==> config.mk <==
export PLATFORM = ihp-sg13g2
export DESIGN_NAME = ifetch_ctrl
export DESIGN_NICKNAME = d
export VERILOG_FILES = /design/src/rtl/ifetch_ctrl_pkg.sv /design/src/rtl/ifid_reg.sv /design/src/rtl/ifetch_ctrl.sv
export SDC_FILE = /design/constraint.sdc
export NUM_CORES = 1
export LEC_CHECK = 0
export BUFFER_PORTS_ARGS = -buffer_cell sg13g2_buf_2
export CAP_MARGIN = 10
export CORE_MARGIN = 24
export CORE_UTILIZATION = 50
export CTS_CLUSTER_DIAMETER = 50
export CTS_CLUSTER_SIZE = 4
export DETAILED_ROUTE_END_ITERATION = 8
export GPL_TIMING_DRIVEN = 1
export PLACE_DENSITY = 0.76
export RECOVER_POWER = 100
export SLEW_MARGIN = 20
export SYNTH_ARGS = -nofsm -noshare
export SYNTH_HDL_FRONTEND = slang
export SYNTH_SLANG_ARGS = --single-unit
==> constraint.sdc <==
create_clock -name clk -period 3.9 [get_ports clk]
set_clock_uncertainty 0.2 [all_clocks]
set_input_delay 0.585 -clock clk [delete_from_list [all_inputs] [get_ports clk]]
set_output_delay 0.585 -clock clk [all_outputs]
set_load 0.01 [all_outputs]
==> src/rtl/ifetch_ctrl_pkg.sv <==
// ---------------------------------------------------------------------------
// ifetch_ctrl_pkg
// Shared definitions for the MIPS fetch path: default datapath widths so the
// ROM, ID stage and fetch controller agree, the syscall word that halts
// fetch, and the fetch-controller state encodings.
// Ports: none (package).
// ---------------------------------------------------------------------------
package ifetch_ctrl_pkg;

    localparam int unsigned DEF_PC_SIZE    = 11;
    localparam int unsigned DEF_INSTR_SIZE = 32;

    // syscall: fetch stops after this word enters IF/ID
    localparam logic [31:0] HALT_INSTR = 32'h0000_000C;

    localparam logic [1:0] ST_RUN   = 2'd0;
    localparam logic [1:0] ST_HALT  = 2'd1;
    localparam logic [1:0] ST_FAULT = 2'd2;

endpackage

==> src/rtl/ifid_reg.sv <==
// ---------------------------------------------------------------------------
// ifid_reg
// Pipeline stage register (IF/ID) with load / hold / squash controls.
// Ports:
//   clk, rst          clock, synchronous active-high reset (clears all)
//   i_load            capture {valid=1, pc, pc+1, instr}
//   i_squash          clear valid only; other fields hold (wins over load)
//   i_pc, i_instr     incoming PC and instruction word
//   o_valid, o_pc, o_pc_plus1, o_instr   registered stage contents
// Neither control asserted: everything holds.
// ---------------------------------------------------------------------------
module ifid_reg #(
    parameter int unsigned PC_SIZE    = 11,
    parameter int unsigned INSTR_SIZE = 32
) (
    input  logic                  clk,
    input  logic                  rst,
    input  logic                  i_load,
    input  logic                  i_squash,
    input  logic [PC_SIZE-1:0]    i_pc,
    input  logic [INSTR_SIZE-1:0] i_instr,
    output logic                  o_valid,
    output logic [PC_SIZE-1:0]    o_pc,
    output logic [PC_SIZE-1:0]    o_pc_plus1,
    output logic [INSTR_SIZE-1:0] o_instr
);

    logic                  r_valid;
    logic [PC_SIZE-1:0]    r_pc;
    logic [PC_SIZE-1:0]    r_pc_plus1;
    logic [INSTR_SIZE-1:0] r_instr;

    always_ff @(posedge clk) begin
        if (rst) begin
            r_valid    <= 1'b0;
            r_pc       <= '0;
            r_pc_plus1 <= '0;
            r_instr    <= '0;
        end else if (i_squash) begin
            r_valid <= 1'b0;
        end else if (i_load) begin
            r_valid    <= 1'b1;
            r_pc       <= i_pc;
            r_pc_plus1 <= i_pc + PC_SIZE'(1);   // wraps, no carry out
            r_instr    <= i_instr;
        end
    end

    assign o_valid    = r_valid;
    assign o_pc       = r_pc;
    assign o_pc_plus1 = r_pc_plus1;
    assign o_instr    = r_instr;

endmodule

==> src/rtl/ifetch_ctrl.sv <==
// ---------------------------------------------------------------------------
// ifetch_ctrl
// Instruction-fetch controller: owns the PC, addresses the combinational
// instruction ROM, fills IF/ID, and handles stalls, redirects, halt on
// syscall and out-of-range fetch faults.
// Ports:
//   clk, rst                      clock, synchronous active-high reset
//   stall                         hazard hold: PC and IF/ID freeze
//   redirect_valid, redirect_pc   taken branch/jump target (word index)
//   im_pc, im_instr               ROM address (current PC) / same-cycle data
//   ifid_valid, ifid_pc, ifid_pc_plus1, ifid_instr   IF/ID stage contents
//   halted, fault                 registered state decodes
// Per-cycle priority: rst > redirect > FAULT > stall > HALT > fetch.
// ---------------------------------------------------------------------------
module ifetch_ctrl
    import ifetch_ctrl_pkg::*;
#(
    parameter int unsigned PC_SIZE      = DEF_PC_SIZE,
    parameter int unsigned INSTR_SIZE   = DEF_INSTR_SIZE,
    parameter int unsigned ROM_CAPACITY = 256,
    parameter int unsigned RESET_PC     = 0
) (
    input  logic                  clk,
    input  logic                  rst,
    input  logic                  stall,
    input  logic                  redirect_valid,
    input  logic [PC_SIZE-1:0]    redirect_pc,
    output logic [PC_SIZE-1:0]    im_pc,
    input  logic [INSTR_SIZE-1:0] im_instr,
    output logic                  ifid_valid,
    output logic [PC_SIZE-1:0]    ifid_pc,
    output logic [PC_SIZE-1:0]    ifid_pc_plus1,
    output logic [INSTR_SIZE-1:0] ifid_instr,
    output logic                  halted,
    output logic                  fault
);

    logic [PC_SIZE-1:0] r_pc;
    logic [1:0]         r_state;

    logic [PC_SIZE-1:0] w_pc_next;
    logic [1:0]         w_state_next;
    logic               w_load;
    logic               w_squash;
    logic               w_redirect;
    logic               w_pc_oob;
    logic               w_is_halt;

    // A faulted controller ignores redirects; only rst recovers it.
    assign w_redirect = redirect_valid && (r_state != ST_FAULT);
    assign w_pc_oob   = (32'(r_pc) >= ROM_CAPACITY);
    assign w_is_halt  = (im_instr == INSTR_SIZE'(HALT_INSTR));

    always_comb begin
        w_pc_next    = r_pc;
        w_state_next = r_state;
        w_load       = 1'b0;
        w_squash     = 1'b0;
        if (w_redirect) begin
            // squash the wrong-path word; this also cancels a speculative halt
            w_pc_next    = redirect_pc;
            w_squash     = 1'b1;
            w_state_next = ST_RUN;
        end else if (r_state == ST_FAULT) begin
            // IF/ID valid was already cleared on the edge that entered FAULT
        end else if (stall) begin
            // zero-cycle response: nothing updates
        end else if (r_state == ST_HALT) begin
            w_squash = 1'b1;
        end else if (w_pc_oob) begin
            // out-of-range check outranks halt detect on the same word
            w_squash     = 1'b1;
            w_state_next = ST_FAULT;
        end else begin
            w_load = 1'b1;
            if (w_is_halt) begin
                w_state_next = ST_HALT;   // PC parks on the syscall
            end else begin
                w_pc_next = r_pc + PC_SIZE'(1);
            end
        end
    end

    always_ff @(posedge clk) begin
        if (rst) begin
            r_pc    <= PC_SIZE'(RESET_PC);
            r_state <= ST_RUN;
        end else begin
            r_pc    <= w_pc_next;
            r_state <= w_state_next;
        end
    end

    ifid_reg #(
        .PC_SIZE    (PC_SIZE),
        .INSTR_SIZE (INSTR_SIZE)
    ) u_ifid_reg (
        .clk        (clk),
        .rst        (rst),
        .i_load     (w_load),
        .i_squash   (w_squash),
        .i_pc       (r_pc),
        .i_instr    (im_instr),
        .o_valid    (ifid_valid),
        .o_pc       (ifid_pc),
        .o_pc_plus1 (ifid_pc_plus1),
        .o_instr    (ifid_instr)
    );

    assign im_pc  = r_pc;
    assign halted = (r_state == ST_HALT);
    assign fault  = (r_state == ST_FAULT);

endmodule

==> ihp-sg13g2_excerpts/config.mk <==
# From ihp-sg13g2/config.mk (excerpt)
# A value set with ?= is a default, which the design's own settings replace.
export DONT_USE_CELLS += \
sg13g2_lgcp_1 \
sg13g2_sighold \
sg13g2_slgcp_1 \
sg13g2_dfrbp_2
export CORE_MARGIN ?= 17.5
export PLACE_DENSITY ?= 0.65
export MIN_ROUTING_LAYER    ?= Metal2
export MAX_ROUTING_LAYER    ?= Metal5
==> ihp-sg13g2_excerpts/tech.lef <==
# From ihp-sg13g2/lef/sg13g2_tech.lef (excerpt)
LAYER Metal1
  TYPE ROUTING ;
  DIRECTION HORIZONTAL ;
  PITCH 0.42 ;
  WIDTH 0.16 ;
END Metal1
LAYER Metal2
  TYPE ROUTING ;
  DIRECTION VERTICAL ;
  PITCH 0.48 ;
  WIDTH 0.20 ;
END Metal2
LAYER Metal3
  TYPE ROUTING ;
  DIRECTION HORIZONTAL ;
  PITCH 0.42 ;
  WIDTH 0.20 ;
END Metal3
LAYER Metal4
  TYPE ROUTING ;
  DIRECTION VERTICAL ;
  PITCH 0.48 ;
  WIDTH 0.20 ;
END Metal4
LAYER Metal5
  TYPE ROUTING ;
  DIRECTION HORIZONTAL ;
  PITCH 0.42 ;
  WIDTH 0.20 ;
END Metal5
# From ihp-sg13g2/lef/sg13g2_stdcell.lef (excerpt)
SITE CoreSite
  CLASS CORE ;
  SIZE 0.48 BY 3.78 ;
END CoreSite
==> ihp-sg13g2_excerpts/setRC.tcl <==
# From ihp-sg13g2/setRC.tcl (excerpt)
# kohm/um and pF/um, for estimates until the routed wires are extracted.
set_layer_rc -layer Metal2 -resistance 2.53519E-03 -capacitance 1.69121E-04
set_layer_rc -layer Metal3 -resistance 1.54329E-03 -capacitance 1.82832E-04
set_layer_rc -layer Metal4 -resistance 6.31424E-04 -capacitance 1.66454E-04
set_layer_rc -layer Metal5 -resistance 6.84051E-04 -capacitance 8.57431E-05
set_wire_rc -signal -resistance 2.07259E-03 -capacitance 1.73072E-04
set_wire_rc -clock -resistance 2.48603E-03 -capacitance 1.44812E-04
==> ihp-sg13g2_excerpts/cells.lib <==
/* Excerpt of the cell library that the flow read, with its values unchanged. It holds, for a
   selection of cell families, the type with the most instances after synthesis. Some cells of the
   worst setup path after synthesis are included. Delay tables are given for some arcs of that path,
   cut to the rows and columns near its slews and loads. Of an arc's conditions, only those that set
   its delay on the path are kept. Everything else is left out. */
/* ihp-sg13g2/lib/sg13g2_stdcell_typ_1p20V_25C.lib */
library (sg13g2_stdcell_typ_1p20V_25C) {
  delay_model : table_lookup;
  capacitive_load_unit (1,pf);
  leakage_power_unit : "1pW";
  time_unit : "1ns";
  voltage_unit : "1V";
  input_threshold_pct_fall : 50;
  input_threshold_pct_rise : 50;
  nom_temperature : 25;
  nom_voltage : 1.2;
  output_threshold_pct_fall : 50;
  output_threshold_pct_rise : 50;
  slew_lower_threshold_pct_fall : 20;
  slew_lower_threshold_pct_rise : 20;
  slew_upper_threshold_pct_fall : 80;
  slew_upper_threshold_pct_rise : 80;
  operating_conditions (sg13g2_stdcell_typ_1p20V_25C) {
    process : 1;
    temperature : 25;
    voltage : 1.2;
  }
  lu_table_template (TIMING_DELAY_7x7ds1) {
    variable_1 : input_net_transition;
    variable_2 : total_output_net_capacitance;
  }
  cell (sg13g2_a21oi_1) {
    area : 9.072;
    cell_leakage_power : 114.477;
    pin (Y) {
      direction : "output";
      function : "!((A1*A2)+B1)";
    }
    pin (A1) {
      direction : "input";
      capacitance : 0.00301392;
      rise_capacitance : 0.00298592;
      fall_capacitance : 0.00304192;
    }
    pin (A2) {
      direction : "input";
      capacitance : 0.00304949;
      rise_capacitance : 0.00309582;
      fall_capacitance : 0.00300316;
    }
    pin (B1) {
      direction : "input";
      capacitance : 0.00287829;
      rise_capacitance : 0.0029488;
      fall_capacitance : 0.00280779;
    }
  }
  cell (sg13g2_a221oi_1) {
    area : 14.5152;
    pin (Y) {
      direction : "output";
      function : "!((A1*A2)+(B1*B2)+C1)";
      timing () {
        related_pin : "B1";
        timing_sense : negative_unate;
        timing_type : combinational;
        when : "(A1 * !A2 * B2 * !C1)";
        cell_rise (TIMING_DELAY_7x7ds1) {
          index_1 ("0.0186, 0.0966");
          index_2 ("0.001, 0.0234, 0.039");
          values ( \
            "0.0954356, 0.296232, 0.433787", \
            "0.122105, 0.32595, 0.464102" \
          );
        }
      }
    }
    pin (A1) {
      direction : "input";
      capacitance : 0.00296655;
      rise_capacitance : 0.00294125;
      fall_capacitance : 0.00299185;
    }
    pin (A2) {
      direction : "input";
      capacitance : 0.00300247;
      rise_capacitance : 0.00305076;
      fall_capacitance : 0.00295419;
    }
    pin (B1) {
      direction : "input";
      capacitance : 0.00292453;
      rise_capacitance : 0.00291621;
      fall_capacitance : 0.00293285;
    }
    pin (B2) {
      direction : "input";
      capacitance : 0.00302059;
      rise_capacitance : 0.00308525;
      fall_capacitance : 0.00295594;
    }
    pin (C1) {
      direction : "input";
      capacitance : 0.0028559;
      rise_capacitance : 0.00293337;
      fall_capacitance : 0.00277843;
    }
  }
  cell (sg13g2_buf_4) {
    area : 14.5152;
    pin (X) {
      direction : "output";
      function : "A";
      timing () {
        related_pin : "A";
        timing_sense : positive_unate;
        timing_type : combinational;
        cell_fall (TIMING_DELAY_7x7ds1) {
          index_1 ("0.0186, 0.0966, 0.174");
          index_2 ("0.001, 0.0936, 0.156");
          values ( \
            "0.0624446, 0.126646, 0.162059", \
            "0.0998451, 0.165055, 0.200625", \
            "0.124525, 0.191821, 0.227359" \
          );
        }
      }
    }
    pin (A) {
      direction : "input";
      capacitance : 0.00370215;
      rise_capacitance : 0.0038592;
      fall_capacitance : 0.00354511;
    }
  }
  cell (sg13g2_dfrbpq_1) {
    area : 48.9888;
    cell_leakage_power : 510.516;
    pin (Q) {
      direction : "output";
      function : "IQ";
    }
    pin (CLK) {
      direction : "input";
      capacitance : 0.00276968;
      rise_capacitance : 0.00296935;
      fall_capacitance : 0.00253673;
    }
    pin (D) {
      direction : "input";
      capacitance : 0.00141962;
      rise_capacitance : 0.00140953;
      fall_capacitance : 0.00142972;
    }
    pin (RESET_B) {
      direction : "input";
      capacitance : 0.00508666;
      rise_capacitance : 0.00509659;
      fall_capacitance : 0.00507838;
    }
    ff (IQ,IQN) {
      clear : "RESET_B'";
      clocked_on : "CLK";
      next_state : "D";
    }
  }
  cell (sg13g2_nand2_1) {
    area : 7.2576;
    cell_leakage_power : 81.2456;
    pin (Y) {
      direction : "output";
      function : "!(A*B)";
    }
    pin (A) {
      direction : "input";
      capacitance : 0.00288593;
      rise_capacitance : 0.00292764;
      fall_capacitance : 0.00284422;
    }
    pin (B) {
      direction : "input";
      capacitance : 0.00297812;
      rise_capacitance : 0.00309603;
      fall_capacitance : 0.0028602;
    }
  }
  cell (sg13g2_nand4_1) {
    area : 10.8864;
    pin (Y) {
      direction : "output";
      function : "!(A*B*C*D)";
      timing () {
        related_pin : "C";
        timing_sense : negative_unate;
        timing_type : combinational;
        cell_fall (TIMING_DELAY_7x7ds1) {
          index_1 ("0.0186, 0.0966, 0.174");
          index_2 ("0.001, 0.0234, 0.039");
          values ( \
            "0.0791897, 0.257114, 0.379621", \
            "0.10484, 0.287102, 0.410026", \
            "0.122763, 0.31317, 0.436788" \
          );
        }
      }
    }
    pin (A) {
      direction : "input";
      capacitance : 0.00287103;
      rise_capacitance : 0.00290247;
      fall_capacitance : 0.00283958;
    }
    pin (B) {
      direction : "input";
      capacitance : 0.00301034;
      rise_capacitance : 0.00310698;
      fall_capacitance : 0.00291369;
    }
    pin (C) {
      direction : "input";
      capacitance : 0.00302907;
      rise_capacitance : 0.00313842;
      fall_capacitance : 0.00291972;
    }
    pin (D) {
      direction : "input";
      capacitance : 0.00299934;
      rise_capacitance : 0.00312127;
      fall_capacitance : 0.00287742;
    }
  }
  cell (sg13g2_or4_1) {
    area : 14.5152;
    pin (X) {
      direction : "output";
      function : "(A+B+C+D)";
      timing () {
        related_pin : "C";
        timing_sense : positive_unate;
        timing_type : combinational;
        cell_fall (TIMING_DELAY_7x7ds1) {
          index_1 ("0.0186, 0.0966, 0.174, 0.3294");
          index_2 ("0.001, 0.0234");
          values ( \
            "0.166238, 0.252877", \
            "0.191865, 0.279143", \
            "0.213231, 0.301363", \
            "0.247228, 0.338341" \
          );
        }
      }
    }
    pin (A) {
      direction : "input";
      capacitance : 0.00258785;
      rise_capacitance : 0.00260102;
      fall_capacitance : 0.00257468;
    }
    pin (B) {
      direction : "input";
      capacitance : 0.00249715;
      rise_capacitance : 0.00253225;
      fall_capacitance : 0.00246206;
    }
    pin (C) {
      direction : "input";
      capacitance : 0.00246439;
      rise_capacitance : 0.00251537;
      fall_capacitance : 0.00241342;
    }
    pin (D) {
      direction : "input";
      capacitance : 0.00238229;
      rise_capacitance : 0.00248657;
      fall_capacitance : 0.00227801;
    }
  }
}
# == Cells and area after synthesis, for the excerpt's cell types ==
# synth_cell_usage
cell_type,n,total_area_um2
nand2_1,91,660.4
dfrbpq_1,68,3331.2
a21oi_1,48,435.5
a221oi_1,7,101.6
nand4_1,5,54.4
buf_4,3,43.5
or4_1,2,29.0
types not in the excerpt (21),151,1502.3
all cells,375,6158.1

# == Slew, load and delay along the worst setup path after synthesis ==
# Ideal clock, no wire load.
# synth_path_start
path_kind,in2reg
port_arrival_ns,0.5850
# synth_arcs
cell_type,arc,edges,in_slew_ns,fanout,output_load_pF,cell_delay_ns,out_arrival_ns
nor4_2,A->Y,fall->rise,0.0000,1,0.0031,0.1180,0.7030
nand4_1,C->Y,rise->fall,0.0888,2,0.0054,0.1378,0.8407
or4_1,C->X,fall->fall,0.1004,1,0.0036,0.2028,1.0436
buf_4,A->X,fall->fall,0.0440,9,0.0258,0.0919,1.1355
a221oi_1,B1->Y,fall->rise,0.0352,1,0.0057,0.1434,1.2788
nor4_2,B->Y,rise->fall,0.1408,1,0.0014,0.0718,1.3507
# synth_capture
arrival_ns,1.3507
t_required_ns,3.5696
slack_ns,2.2190

==> impl_results.md <==
* Residual antenna-violating net count after detailed routing at 0
* Post-detailed-placement half-perimeter wirelength at 11600 um
* Wire length after detailed routing at 14100 um
* Violations in the final reports: max-fanout violations
* Post-CTS Setup Bufs at 0
* Reg area at 0.00333 mm^2
* Total number of yosys warnings at 1
* Worst R2R Setup Slack at ~2.0 ns
* Layout cell share with drive strength beyond 1 at 10.7%
* End-of-flow core utilization at 67.2%
* Area of the multi-input gates at roughly 0.0024 mm^2
* Critical path capture point type: register
* Number of max-fanout violations in the final report at 1
* Global-route wire length before repair at 22000 um
* Setup CP Type: in -> reg
* Synth unique cells at 28
* Clk pin slew, worst setup/hold paths at about 0.030 ns
* Via count of the routed design at 3153
* Net switching fraction of the power at around 18%
* Final setup fails at 0
* Share of synthesized area occupied by flip-flops and latches at 54.1%
* Reg2reg end: u_ifid_reg.o_instr[22]
* Fillers at 623
* Peak supply drop at 0.00287 V
* Minimum hold slack at about 0.074 ns
* # diodes at 0
* Arrival time of data at the critical path endpoint at approximately 2 ns
* Post-Place Setup Slack at 1.77 ns
* Overflow after GRT at 0
* Num CTS Buffers at 17
* Number of search-and-repair iterations in the first detailed-routing pass at 4
* Total negative slack for setup checks at 0 ns
* Effective utilization at floorplan at about 52%
* Crit path setup slack, layout at 1.93 ns
* Via count of the first global-routing pass at 3257
* Hold path depth at 1
* Area of the die at 0.0253 mm^2
* Post-Syn Area at 0.00616 mm^2
* DR WL/cell at 24.0 um
* Number of clock sinks seen by CTS at between 60 and 70
* # Taps at 0
* Synth-to-layout area growth at 28.1%
* Number of buffers added to fix hold violations after cts at 0
* Register share of total power at 60.8%
* Switch Pwr at 0.295 mW
* Number of maximum-capacitance constraint violations at 0
* DRC at 0
* Top library cells by usage in the layout, fill and taps aside: buf_1 (101), nand2_1 (91), dfrbpq_1 (68), tiehi (68), a21oi_1 (48)
* GRT Total Usage at under 10%
* Run status: finished, violations left
* Number of rows in the core area at 28
* Routability congestion estimate from global placement at ~0.56
* Pin count of the biggest net entering global routing at 17
* Terminating pin of the worst hold path: u_ifid_reg.o_pc[10]
* Buffer type at the clock tree root: buf_4
* Clock latency on the worst-skew pair at 0.33 ns
* Most common cell after layout, fill and taps aside: buf_1
* H-tree levels at 4
* Detail-routed via count per cell at 5.35
* Gate power share at 7.9%
* Power density normalized to cell area at 209 mW/mm^2
* Boundary pin count at 115
* TritonCTS clock tree: built
* Instance count of the mapped netlist at between 300 and 400
* Core ar. at 0.0117 mm^2
* Mean area per synthesized cell at 16.4 um^2
* Fraction of power consumed by the clock network at 31.3%
* Worst reg2reg path depth at 7
* Buffers on Ports at 114
* Slew at the pin closest to its max-slew limit at 0.478 ns
* Type of origin of the critical path: input pin
* Number of nets in the finished design at roughly 630
* Tmin final at 1.97 ns
* Die extent in y at 159 um
* Count of instances resized after the clock tree is built at 0
* Critical register-to-register path startpoint: im_pc[8]
* Max Freq at 507 MHz
* Max-Slew Margin vs Limit at 80.9%
* Type of the worst min-delay path: reg -> reg
* Hold Path Origin: u_ifid_reg.o_pc[10]
* Clock Path Buffers at 2
* Internal power at 1.35 mW
* Slew Limit Fails at 0
* Detailed router's first-iteration violation count at around 170
* Antenna violations before repair at 0
* Leakage at 271 nW
* RSZ-0062 raised after global routing: no
* Fin. Hold Viols at 0
* Period utilization at 50.6%
* Data required time of the critical path at 3.90 ns
* Die X-Extent at 159 um
* Post-synthesis sequential element count at 68
* Highest fanout seen on the critical path at 8
[layer usage]
layer	wire length [um]	vias up	GRT usage, %
Metal5	0	-	0
Metal4	318	0	0
Metal3	6200	58	11.8
Metal2	7610	1407	19.7
Metal1	-	1688	-
[state kept, by name, indices dropped and copies added, names as in the netlist]
name                   cells
u_ifid_reg.o_instr        32
im_pc                     11
u_ifid_reg.o_pc           11
u_ifid_reg.o_pc_plus1     11
r_state                    2
u_ifid_reg.o_valid         1
[kinds of logic after synthesis]
family / Yosys count / synth area share, %
XOR/XNOR: 8 / 1.89
other: 1 / 0.118
flip-flops: 68 / 54.1
buffers and inverters: 35 / 5.22
AND/OR/NAND/NOR: 199 / 28.6
AO/OA/AOI/OAI: 64 / 10.1
[worst max path at each step]
stage	startpoint	end	slack [ns]	depth (start not counted)
after floorplan	im_instr[4]	im_pc[3]	2.22	6
after global placement	stall	u_ifid_reg.o_instr[17]	1.82	7
after detailed placement	stall	u_ifid_reg.o_pc_plus1[3]	1.77	8
after CTS	r_state[1]	fault	2.08	4
after global routing	im_pc[8]	u_ifid_reg.o_instr[19]	1.75	7
final	stall	u_ifid_reg.o_instr[22]	1.93	8
[Yosys cell counts, drive strengths merged]
| cell type | count | share of area, % |
|---|---|---|
| dfrbpq | 68 | 54 |
| nor3 | 13 | 1.9 |
| or2 | 1 | 0.15 |
| nand4 | 5 | 0.88 |
| buf | 27 | 4.5 |
| and2 | 5 | 0.74 |
| nand2 | 91 | 11 |
| a21oi | 48 | 7.1 |
| a21o | 1 | 0.21 |
| nor4 | 21 | 5.1 |
| or4 | 2 | 0.47 |
| a221oi | 7 | 1.6 |
| xnor2 | 4 | 0.94 |
| inv | 8 | 0.71 |
| nand3b | 1 | 0.21 |
| nand2b | 3 | 0.44 |
| tiehi | 1 | 0.12 |
| xor2 | 4 | 0.94 |
| and4 | 7 | 1.6 |
| o21ai | 8 | 1.2 |
| nand3 | 8 | 1.2 |
| nor2b | 3 | 0.44 |
| nor2 | 39 | 4.7 |
[power groups by stage]
stage          combinational [mW]  sequential [mW]  clock, mW
6_report                    0.130            0.999      0.515
5_1_grt                     0.149             1.00      0.557
4_1_cts                     0.140             1.00      0.526
3_5_place_dp                0.140             1.01          0
3_3_place_gp                0.137             1.01          0
2_1_floorplan              0.0724             1.01          0
[through the flow]
stage / instance area [um^2] / power (mW) / std cells
5_1_grt: 7890 / 1.71 / 589
6_report: 7890 / 1.64 / 589
4_1_cts: 8080 / 1.67 / 589
3_3_place_gp: 7630 / 1.15 / 560
2_1_floorplan: 6640 / 1.09 / 442
3_5_place_dp: 7630 / 1.15 / 560
[layout make-up]
class                      count  share of cell area, %
sequential                    68                   42.2
multi-input combinational    271                   30.8
timing repair buffer         145                   14.4
tie                           68                   6.26
clock buffer                  17                   4.97
clock inverter                12                  0.828
inverter                       8                  0.552
[worst max-delay path: stages]
cell	delay, ns
buf_2	0.07
nor4_1	0.18
nand3_1	0.15
nor2_1	0.35
buf_1	0.26
buf_1	0.20
nand2_1	0.11
a21oi_1	0.07
Power figures use the tool's default switching activity.
